[config.mk]
export PLATFORM = asap7
export DESIGN_NAME = serial_add_ctrl
export DESIGN_NICKNAME = d
export VERILOG_FILES = /design/src/rtl/serial_add_ctrl.sv
export SDC_FILE = /design/constraint.sdc
export NUM_CORES = 1
export LEC_CHECK = 0
export ABC_AREA = 1
export BUFFER_PORTS_ARGS = -buffer_cell BUFx4_ASAP7_75t_R
export CAP_MARGIN = 20
export CORE_MARGIN = 1.2
export CORE_UTILIZATION = 45
export CORNER = WC
export DETAILED_ROUTE_END_ITERATION = 8
export PLACE_DENSITY_LB_ADDON = 0.3
export SLEW_MARGIN = 25
export SYNTH_ARGS = -nofsm -noshare
export SYNTH_HDL_FRONTEND = slang
export SYNTH_SLANG_ARGS = --single-unit
[constraint.sdc]
# times in ps, capacitances in fF
create_clock -name clk -period 421 [get_ports clk]
set_clock_uncertainty 15 [all_clocks]
set_input_delay 21.05 -clock clk [delete_from_list [all_inputs] [get_ports clk]]
set_output_delay 21.05 -clock clk [all_outputs]
set_load 5 [all_outputs]
[src/rtl/serial_add_ctrl.sv]
// Bit-serial adder controller: adds two WIDTH-bit operands LSB-first, one bit per
// clock, through a 1-bit full adder made of two half-adder cells and a stored carry.
module serial_add_ctrl #(
  parameter int WIDTH = 8
) (
  input  logic             clk,
  input  logic             rst_n,
  input  logic             start,
  input  logic [WIDTH-1:0] a,
  input  logic [WIDTH-1:0] b,
  output logic             busy,
  output logic             done,
  output logic [WIDTH-1:0] sum,
  output logic             co
);

  localparam int CNT_W = (WIDTH > 1) ? $clog2(WIDTH) : 1;
  localparam logic [CNT_W-1:0] LAST = CNT_W'(WIDTH - 1);

  typedef enum logic [1:0] {
    IDLE = 2'd0,
    RUN  = 2'd1,
    DONE = 2'd2
  } state_t;

  state_t state, state_nxt;

  logic [WIDTH-1:0] sa, sb, acc;
  logic             carry;
  logic [CNT_W-1:0] cnt;

  logic             p, g1, s, g2, carry_nxt;
  logic [WIDTH-1:0] acc_nxt;
  logic             accept, step, last;

  // Half-adder cell: returns {carry, sum}.
  function automatic logic [1:0] half_add(input logic x, input logic y);
    return {x & y, x ^ y};
  endfunction

  // Full adder from two half adders; the shifted form of acc also covers WIDTH=1.
  always_comb begin
    {g1, p}   = half_add(sa[0], sb[0]);
    {g2, s}   = half_add(p, carry);
    carry_nxt = g1 | g2;
    acc_nxt   = (acc >> 1) | (WIDTH'(s) << (WIDTH - 1));
  end

  assign accept = (state == IDLE) && start;
  assign step   = (state == RUN);
  assign last   = step && (cnt == LAST);

  always_comb begin
    state_nxt = state;
    case (state)
      IDLE:    if (start) state_nxt = RUN;
      RUN:     if (cnt == LAST) state_nxt = DONE;
      DONE:    state_nxt = IDLE;
      default: state_nxt = IDLE;
    endcase
  end

  always_ff @(posedge clk or negedge rst_n) begin
    if (!rst_n) begin
      state <= IDLE;
      busy  <= 1'b0;
      done  <= 1'b0;
    end else begin
      state <= state_nxt;
      busy  <= (state_nxt == RUN);
      done  <= (state_nxt == DONE);
    end
  end

  // Operand shifters, carry, partial-sum accumulator and bit counter.
  always_ff @(posedge clk or negedge rst_n) begin
    if (!rst_n) begin
      sa    <= '0;
      sb    <= '0;
      acc   <= '0;
      carry <= 1'b0;
      cnt   <= '0;
    end else if (accept) begin
      sa    <= a;
      sb    <= b;
      acc   <= '0;
      carry <= 1'b0;
      cnt   <= '0;
    end else if (step) begin
      sa    <= sa >> 1;
      sb    <= sb >> 1;
      acc   <= acc_nxt;
      carry <= carry_nxt;
      cnt   <= cnt + CNT_W'(1);
    end
  end

  // Result registers only move on the final bit, so they hold across a new RUN.
  always_ff @(posedge clk or negedge rst_n) begin
    if (!rst_n) begin
      sum <= '0;
      co  <= 1'b0;
    end else if (last) begin
      sum <= acc_nxt;
      co  <= carry_nxt;
    end
  end

endmodule

# After elaboration in Yosys (flattened, before gate mapping)

Cells that the tools add are included.

Muxes and demuxes: 13
$add $sub $neg: 1
Bitwise logic cells: 6
Equality and inequality tests: 4
Reductions and logical operators: 4

Operators with widths:

| operator              | count |
|---|---|
| $mux W8               | 6 |
| $or A7 B8 Y8          | 1 |
| $mux W3               | 2 |
| $eq A2 B1 Y1 const B  | 2 |
| $mux W2               | 2 |
| $pmux W2 S2           | 1 |
| $add A3 B1 Y3 const B | 1 |
| $eq A3 B3 Y1 const B  | 1 |
| $and A1 B1 Y1         | 2 |
| $eq A2 B2 Y1 const B  | 1 |
| $logic_and A1 B1 Y1   | 2 |
| $logic_not A2 Y1      | 1 |
| $mux W1               | 2 |
| $reduce_bool A2 Y1    | 1 |
| $xor A1 B1 Y1         | 2 |
| $or A1 B1 Y1          | 1 |

Flip-flop bits (word level): 41
Input bits: 19
Word-level logic and storage cells: 38
Output and inout port bits: 11

# Longest topological paths before layout

Gate-level depths: netlist of the first run.

Depth after elaboration: 5
Depth in mapped cells: 7
Depth with buffers taken out: 5

# Worst setup path before layout of the first run

No wires, ideal clock.

Path kind: reg2reg
Start point: register done (netlist name)
End point: register sa[2]
Arrival time: 292.3 ps
Setup slack: 78.8 ps
Period minus slack after synthesis: 342.2 ps
Required time: 371.1 ps
Setup time: 34.9 ps
Cell stages (with the launch flop): 5
Buffers on the path: 0
Cell sequence: DFFASRHQNx1 > INVx5 > AOI21x1 > OR2x2 > NAND2x2

RTL lines:

| item                 | RTL line | source |
|---|---|---|
| to (signal assigned) | 90       | `sa <= sa >> 1;` |
| to (decl)            | 28       | `logic [WIDTH-1:0] sa, sb, acc;` |

# Worst setup path after layout of the first run

Start point: register done
End point: output port done

RTL lines:

| item                   | RTL line | source |
|---|---|---|
| from (decl)            | 12       | `output logic done,` |
| from (signal assigned) | 71       | `done <= (state_nxt == DONE);` |

No word-level cell between the ends.

==> results of run 1 <==
==> power groups by stage <==
stage / sequential [mW] / clock, mW / combinational, mW
finish: 0.142 / 0.0380 / 0.234
detailed placement: 0.146 / 0 / 0.229
floorplan: 0.146 / 0 / 0.202
global placement: 0.145 / 0 / 0.228
global route: 0.144 / 0.0419 / 0.248
CTS: 0.142 / 0.0397 / 0.236
==> area by class of cell <==
type	count	area [um2]
multi-input combinational	117	13.9
sequential	38	14.4
clock buffer	7	0.510
timing repair buffer	76	6.60
inverter	36	1.84
tap	60	1.75
fill	370	26.7
tie	38	1.66
==> cells in the mapped netlist <==
cell         count  area share, %
AO21x1           1           0.28
AO21x2           6            1.9
AO22x2           1           0.46
AOI21x1         17            6.3
BUFx12f          2            1.7
BUFx3            2           0.55
BUFx4f           1           0.37
BUFx6f           4            1.8
DFFASRHQNx1     38             46
FAx1             1           0.65
INVx1           32            4.4
INVx4            1           0.28
INVx5            2           0.65
INVx8            1           0.46
NAND2x1         37             10
NAND2x2          6            2.8
NAND3x1          2            1.0
NAND3x2          1           0.92
NOR2x1           3           0.83
NOR2x2           7            3.2
NOR3x1          14            7.1
NOR3x2           1           0.92
OA21x2           2           0.65
OAI21x1         10            3.7
OAI22x1          3            1.4
OR2x2            4            1.1
TIEHIx1          1           0.14
XNOR2x2          1           0.51
==> cells in the final DEF (no fill, tap or decap) <==
cell type    count
INVx5            2
AO21x2           6
NOR3x1          14
BUFx4           29
FAx1             1
OR2x2            4
NOR3x2           1
TIEHIx1         38
INVx8            1
AO21x1           1
AO22x2           1
NOR2x2           7
NAND3x2          1
OA21x2           2
XNOR2x2          1
OAI22x1          3
DFFASRHQNx1     38
INVx4            1
NAND3x1          2
NAND2x2          6
BUFx6f           3
AOI21x1         17
NAND2x1         37
BUFx2           51
INVx1           32
NOR2x1           3
OAI21x1         10
==> through the flow <==
stage | hold slack [ps] | area [um2] | power [mW] | worst slack, ps
after detailed placement | 43.4 | 37.4 | 0.375 | 73.4
after floorplan | -22.2 | 33.2 | 0.348 | 78.8
after global placement | 43.4 | 37.4 | 0.373 | 75.4
final | 12.0 | 40.7 | 0.414 | 33.7
after CTS | 9.42 | 40.7 | 0.418 | 30.9
after global routing | 7.39 | 40.7 | 0.433 | 18.8
==> final timing paths <==
check,from,end,cells after the start
worst min register to register,sa[7]$_DFFE_PN0P_,sa[7]$_DFFE_PN0P_,1
worst max register to register,done$_DFF_PN0_,acc[6]$_DFFE_PN0P_,5
worst max-delay path,done$_DFF_PN0_,done,3
max in group asynchronous,rst_n,sb[4]$_DFFE_PN0P_,5
worst min-delay path,a[7],sa[7]$_DFFE_PN0P_,5
min in group asynchronous,rst_n,sum[2]$_DFFE_PN0P_,5
==> layer usage <==
metal	up-vias	part of all wire, %	GRT usage, %
M1	797	-	-
M5	0	5.1	2.61
M7	-	0	0
M3	66	52	12.2
M4	29	5.7	1.42
M6	0	0	0
M2	1075	37	12.5
==> cells by family (layout without fill, tap and decap cells) <==
| kind of cell | count (synthesis) | count (layout) |
|---|---|---|
| flops | 38 | 38 |
| xor+xnor | 1 | 1 |
| simple gates | 75 | 75 |
| other cells | 1 | 38 |
| compound gates | 40 | 40 |
| buf+inv | 45 | 119 |
| fa+ha+maj | 1 | 1 |
==> flip-flops by register name, indices dropped and copies added (netlist names) <==
register and cells:
acc 7, busy 1, carry 1, cnt 3, co 1, done 1
sa 8, sb 8, sum 8
==> what timing repair did <==
item                       CTS  global route
setup buffers                1             0
setup endpoints to repair    1             0
hold buffers                36             0
hold endpoints to repair    54             0
==> critical path, stage by stage, from the launching register on <==
cell	delay, ps
DFFASRHQNx1	122
INVx5	20
BUFx2	64
BUFx4	67
==> metrics.yaml, run 1 <==
clock_network:
  cts_buffer_depth: 2
  clock_sinks: 38
  ctsRootBufferMaster: "BUFx2"
  cts_buffers: 5
  clock_latency_ps: 77
  htreeDepth: 2
  cts_tree: "built"
  clkTransAtPathRegs_ps: 48
worst_setup_path:
  critPathLaunchType: "register"
  cp_max_fo: 9
  path_class: "register to output pin"
  critPathRequiredTime_ps: 385
  ff2ff_setup_slack_ps: 53
  arrival_ps: 351
  cp-end-kind: "output pin"
power:
  power_frac_comb_pct: 56.6
  peakVddDrop_mv: 3.07
  seq_power_share_pct: 34.2
  sw_frac_of_total_pct: 45.6
  power_switching_mw: 0.189
  powerDensity_nw_per_um2: 10200
  p_leak_nw: 390
  intPower_mw: 0.225
  power.clock.fraction_pct: 9.2
routing:
  routed_wl_um: 487
  ant_nets: 0
  m4WireLength_um: 28
  via_per_inst: 5.29
  first_iter_violations: 44
  wl_per_cell_um: 1.31
  first_pass_iters: 3
  m2_length_um: 179
  num_vias: 1967
  dr_wl_m3_um: 253
  drc: 0
floorplan:
  fp.dieW_um: 10.8
  fp.coreArea_um2: 67.4
  rows: 30
  start_util_pct: 46.9
  io_pins: 30
  die_h_um: 10.8
  die_area_um2: 116
placement:
  port_buffers: 29
  routabilityCongestion: 0.533
  dp_cells: 328
  dp_hpwl_um: 341
timing:
  period_needed_ps: 387
  tns_ps: 0
  report.final.slew_viol_count: 0
  tightest_slew_ps: 107
  slew_headroom_pct: 66.7
  finalHoldViolCount: 0
  finalCritPeriodShare_pct: 92.0
  max_freq_ghz: 2.58
  setup_viol: 0
  rsz0062_at_grt: "false"
layout:
  syn2layout_area_growth_pct: 28.8
  drive_above_1_share_pct: 37.2
  antennaDiodeCount: 0
  fin_util_pct: 60.4
  nets: 332
  fin_cells: 372
synth:
  synth_xor_area_share_pct: 0.508
  yosysUniqueCellTypes: 28
  synth_compound_area_share_pct: 14.7
  synthAdderAreaFrac_pct: 0.646
  ys.warnings.count: 1
  syn_inst: 201
  yosys.area_share.simple_pct: 28.2
  avgSynthCellArea_um2: 0.157
  synth_comb_area_leader: "simple AND/OR/NAND/NOR gates"
  yosysSeqAreaShare_pct: 45.6
  synthesis.area_um2: 31.6
  synth-seq-cells: 38
grt:
  grt-ovfl-total: 0
  track_usage_pct: 5.89
  grt_pass1_wl_um: 874
  grt_max_degree: 39
  grt_pass1_vias: 2030
flow_run:
  cap_viol_max_count: 0
worst_hold_path:
  min_path_type: "primary input to register"
run_status:
  outcome: "complete, no violations"
(Power assumes the default switching activity.)
==> inputs of run 2 (changes only) <==
--- a/config.mk
+++ b/config.mk
@@ -13,6 +13,7 @@
 export CORNER = WC
 export DETAILED_ROUTE_END_ITERATION = 8
 export PLACE_DENSITY_LB_ADDON = 0.3
+export RECOVER_POWER = 25
 export SLEW_MARGIN = 25
 export SYNTH_ARGS = -nofsm -noshare
 export SYNTH_HDL_FRONTEND = slang
==> run 2 against run 1 <==
Worst setup slack better by 0.53 ps. Via count about the same. Register-to-register slack about the same. Worst hold slack better by 0.45 ps. Sequential share of layout area up 0.064 points. Fmax up 0.14%. Non-clock buffer count unchanged.
==> metrics.yaml, run 2 (synthesis gave the netlist of run 1 again) <==
grt:
  track_usage_pct: 5.89
  grt_max_degree: 39
  grt-ovfl-total: 0
  grt_pass1_wl_um: 874
  grt_pass1_vias: 2030
worst_setup_path:
  critPathSlowestCell: "DFFASRHQNx1"
  r2r_cells: 5
  arrival_ps: 351
  critPathLaunchType: "register"
  ff2ff_setup_slack_ps: 54
  crit_path_cell_trace: "INVx5 > BUFx2 > BUFx4"
  path_class: "register to output pin"
  cp-end-kind: "output pin"
  cp_slowest_stage_delay_ps: 122
  critPathRequiredTime_ps: 385
  crit_family: "buffers and inverters"
  rr_endpoint: "acc[6]$_DFFE_PN0P_"
  cp_max_fo: 9
  rr_startpoint: "done$_DFF_PN0_"
  path_buf_inv: 3
layout:
  drive_above_1_share_pct: 37.2
  syn2layout_area_growth_pct: 28.5
  nets: 332
  final_area_um2: 40.6
  fin_util_pct: 60.3
  reg_top3: "sa: 8 flops, sb: 8 flops, sum: 8 flops"
  antennaDiodeCount: 0
  final_common_cell: "BUFx2"
  mostFrequentLayoutCells: "BUFx2 (52), DFFASRHQNx1 (38), TIEHIx1 (38)"
flow_run:
  cap_viol_max_count: 0
timing:
  tightest_slew_ps: 247
  tns_ps: 0
  slew_headroom_pct: 22.7
  finalCritPeriodShare_pct: 91.9
  period_needed_ps: 387
  hold_ws_ps: 12.4
  report.final.slew_viol_count: 0
  finalHoldViolCount: 0
  rsz0062_at_grt: "false"
  max_freq_ghz: 2.59
  setup_viol: 0
placement:
  dp_hpwl_um: 341
  port_buffers: 29
  placedInstanceArea_um2: 37.4
  routabilityCongestion: 0.533
floorplan:
  die_h_um: 10.8
  io_pins: 30
  fp.dieW_um: 10.8
  start_util_pct: 46.9
  fp.coreArea_um2: 67.4
  rows: 30
  die_area_um2: 116
clock_network:
  htreeDepth: 2
  cts_buffers: 5
  clock_sinks: 38
  ctsRootBufferMaster: "BUFx2"
  clock_latency_ps: 77
  clkTransAtPathRegs_ps: 48
  cts_tree: "built"
  cts_buffer_depth: 2
worst_hold_path:
  hold_depth: 5
  hp-start: "a[7]"
  min_to: "sa[7]$_DFFE_PN0P_"
  min_path_type: "primary input to register"
power:
  p_leak_nw: 388
  powerDensity_nw_per_um2: 10200
  power.total_mw: 0.414
  peakVddDrop_mv: 3.07
routing:
  m4WireLength_um: 30
  via_per_inst: 5.28
  first_iter_violations: 39
  route.top_layer_used: "M5"
  ant_nets: 0
  m2_length_um: 177
  first_pass_iters: 3
  drc: 0
  routed_wl_um: 487
  dr_wl_m3_um: 253
  num_vias: 1966
  wl_per_cell_um: 1.31
run_status:
  outcome: "complete, no violations"
[run 2: layout make-up]
type                       instances  area, um2
tie                               38       1.66
tap                               60       1.75
multi-input combinational        117       13.9
inverter                          36       1.84
clock buffer                       7      0.510
sequential                        38       14.4
timing repair buffer              76       6.53
fill                             369       26.8
[run 2: worst register-to-register path, stage by stage (launching register included)]
cell	delay (ps)
DFFASRHQNx1	122
BUFx2	59
NAND2x2	25
BUFx6f	53
NOR2x2	47
AO21x2	44
[run 2: repair_timing]
| action | in CTS | in global routing |
|---|---|---|
| hold buffers | 36 | 0 |
| endpoints found under the hold margin | 54 | 0 |
| endpoints found under the setup margin | 1 | 0 |
| setup buffers | 1 | 0 |
[run 2: metal layers]
layer  up-vias  global-route usage [%]
M1         797                       -
M2        1070                    12.5
M3          68                    12.2
M4          31                    1.42
M5           0                    2.61
M6           0                       0
M7           -                       0
[run 2: how the worst max path moves through the flow]
stage          cells past startpoint      startpoint            endpoint  slack [ps]
6_report                           3  done$_DFF_PN0_                done          34
5_1_grt                            3  done$_DFF_PN0_                done          19
4_1_cts                            3  done$_DFF_PN0_                done          31
3_5_place_dp                       5  done$_DFF_PN0_   sb[0]$_DFFE_PN0P_          73
3_3_place_gp                       7  busy$_DFF_PN0_  sum[5]$_DFFE_PN0P_          75
2_1_floorplan                      4  done$_DFF_PN0_   sa[2]$_DFFE_PN0P_          79
[run 2: report_power, final]
part           internal (mW)  leakage [nW]  total (mW)  switching (mW)
sequential             0.119          80.0       0.142          0.0229
combinational         0.0928           301       0.234           0.141
clock                 0.0131          6.60      0.0379          0.0248
[run 2: per-stage QoR]
stage / worst slack, ps / instances
after CTS: 30.9 / 372
after detailed placement: 73.4 / 328
after floorplan: 78.8 / 238
after global routing: 18.8 / 372
after global placement: 75.4 / 328
final: 34.2 / 372
==> inputs of run 3 (changes only) <==
--- a/config.mk
+++ b/config.mk
@@ -6,12 +6,12 @@
 export NUM_CORES = 1
 export LEC_CHECK = 0
 export ABC_AREA = 1
-export BUFFER_PORTS_ARGS = -buffer_cell BUFx4_ASAP7_75t_R
 export CAP_MARGIN = 20
 export CORE_MARGIN = 1.2
 export CORE_UTILIZATION = 45
 export CORNER = WC
 export DETAILED_ROUTE_END_ITERATION = 8
+export DONT_BUFFER_PORTS = 1
 export PLACE_DENSITY_LB_ADDON = 0.3
 export RECOVER_POWER = 25
 export SLEW_MARGIN = 25
==> run 3 against run 2 <==
Flip-flop and latch count is the same. Wire length grew 8.6%. Sequential share of layout area grew 0.14 points. Fmax down 2.2%. Critical endpoint is now sb[6]$_DFFE_PN0P_. Highest routed layer unchanged. Worst hold slack gained 3.0 ps. Worst setup slack got worse by 8.9 ps. Critical path depth rose by 4. Combinational power increased by 4%.
==> metrics.yaml, run 3 (synthesis gave the netlist of run 1 again) <==
worst_hold_path:
  min_path_type: "primary input to register"
  hp-start: "a[7]"
grt:
  grt_pass1_wl_um: 896
  track_usage_pct: 6.04
  grt-ovfl-total: 0
  grt_max_degree: 39
  grt_pass1_vias: 2043
floorplan:
  rows: 30
  die_h_um: 10.8
  fp.coreArea_um2: 67.4
  io_pins: 30
  die_area_um2: 116
  fp.dieW_um: 10.8
  start_util_pct: 46.9
worst_setup_path:
  crit_family: "buffers and inverters"
  worstSetupStartpoint: "done$_DFF_PN0_"
  cp-end-kind: "register"
  critPathLaunchType: "register"
  critPathSlowestCell: "DFFASRHQNx1"
  crit_path_cell_trace: "BUFx2 > NAND3x2 > INVx4 > AOI21x1 > BUFx2 > NAND2x2 > BUFx2"
  path_buf_inv: 4
  rr_startpoint: "done$_DFF_PN0_"
  cp_max_fo: 14
  path_class: "register to register"
  arrival_ps: 434
  cp_slowest_stage_delay_ps: 132
  crit_top_cell: "BUFx2"
  critPathRequiredTime_ps: 459
power:
  powerDensity_nw_per_um2: 10700
  p_leak_nw: 379
  power.total_mw: 0.431
  peakVddDrop_mv: 2.54
layout:
  n_fill_cell: 356
  antennaDiodeCount: 0
  syn2layout_area_growth_pct: 28.0
  final_common_cell: "BUFx2"
  nets: 339
  mostFrequentLayoutCells: "BUFx2 (84), DFFASRHQNx1 (38), TIEHIx1 (38)"
  reg_top3: "sa: 8 flops, sb: 8 flops, sum: 8 flops"
  drive_above_1_share_pct: 38.8
  fin_cells: 380
timing:
  tightest_slew_ps: 247
  setup_viol: 0
  slew_headroom_pct: 23.0
  rsz0062_at_grt: "false"
  max_freq_ghz: 2.53
  report.final.slew_viol_count: 0
  finalCritPeriodShare_pct: 94.0
  tns_ps: 0
  finalHoldViolCount: 0
  period_needed_ps: 396
routing:
  routed_wl_um: 529
  ant_nets: 0
  via_per_inst: 5.40
  m4WireLength_um: 33
  first_pass_iters: 3
  wl_per_cell_um: 1.39
  dr_wl_m3_um: 270
  first_iter_violations: 44
  m2_length_um: 197
  drc: 0
  num_vias: 2052
placement:
  routabilityCongestion: 0.528
  dp_cells: 301
  port_buffers: 0
  dp_hpwl_um: 340
clock_network:
  clock_latency_ps: 81
  htreeDepth: 2
  cts_buffers: 5
  clock_sinks: 38
  cts_tree: "built"
  cts_buffer_depth: 2
  clkTransAtPathRegs_ps: 55
  ctsRootBufferMaster: "BUFx2"
run_status:
  outcome: "complete, no violations"
flow_run:
  cap_viol_max_count: 0
[run 3: cell types whose count changed in the layout (fill, tap and decap cells not counted)]
| cell | previous run | this run |
|---|---|---|
| BUFx3 | 0 | 2 |
| BUFx2 | 52 | 84 |
| BUFx8 | 0 | 1 |
| BUFx4 | 29 | 0 |
| BUFx6f | 2 | 1 |
| BUFx5 | 0 | 1 |
| INVx3 | 0 | 2 |
[run 3: worst paths after layout]
check	to	slack, ps	cells after the start
max	sb[6]$_DFFE_PN0P_	25	7
min	sa[7]$_DFFE_PN0P_	15	6
max reg2reg	sb[6]$_DFFE_PN0P_	25	7
min reg2reg	carry$_DFFE_PN0P_	90	2
max in group asynchronous	sb[6]$_DFFE_PN0P_	275	5
min in group asynchronous	sum[7]$_DFFE_PN0P_	57	5
[run 3: area by class of cell]
type	count	area (um2)	share of cell area, %
inverters	36	1.84	4.54
clock buffers	6	0.539	1.33
clock inverters	2	0.146	0.361
multi-input cells	117	13.9	34.4
flip-flops and latches	38	14.4	35.6
tie cells	38	1.66	4.11
well taps	60	1.75	4.33
repair buffers	83	6.20	15.3
[run 3: power breakdown]
group	switching [mW]	internal (mW)	leakage (nW)
clock	0.0283	0.0174	10.1
combinational	0.145	0.0975	288
sequential	0.0236	0.119	80.0
[run 3: timing repair]
item	in CTS	in global routing
endpoints found under the setup margin	0	2
setup buffers	0	1
endpoints found under the hold margin	63	0
hold buffers	70	0
[run 3: through the flow]
| step | utilization (%) | worst slack [ps] | hold slack [ps] | area (um2) |
|---|---|---|---|---|
| 2_1_floorplan | - | 78.8 | -22.2 | 33.2 |
| 3_3_place_gp | 51.3 | 59.1 | -21.1 | 34.6 |
| 3_5_place_dp | 51.3 | 54.6 | -21.2 | 34.6 |
| 4_1_cts | 60.1 | 7.70 | 4.59 | 40.5 |
| 5_1_grt | 60.0 | 15.5 | 13.7 | 40.4 |
| 6_report | 60.0 | 25.3 | 15.4 | 40.4 |
[run 3: tightest hold or removal path: cells and delay by family]
family | cells | cell delay [ps]
AO/OA/AOI/OAI | 1 | 11
buffers and inverters | 5 | 111
[run 3: per-layer routing]
| metal | part of all wire, % | up-vias | track usage, % |
|---|---|---|---|
| M7 | 0 | - | 0 |
| M6 | 0 | 0 | 0 |
| M5 | 5.3 | 0 | 2.32 |
| M4 | 6.2 | 28 | 1.38 |
| M3 | 51 | 82 | 13.1 |
| M2 | 37 | 1130 | 12.5 |
| M1 | - | 812 | - |
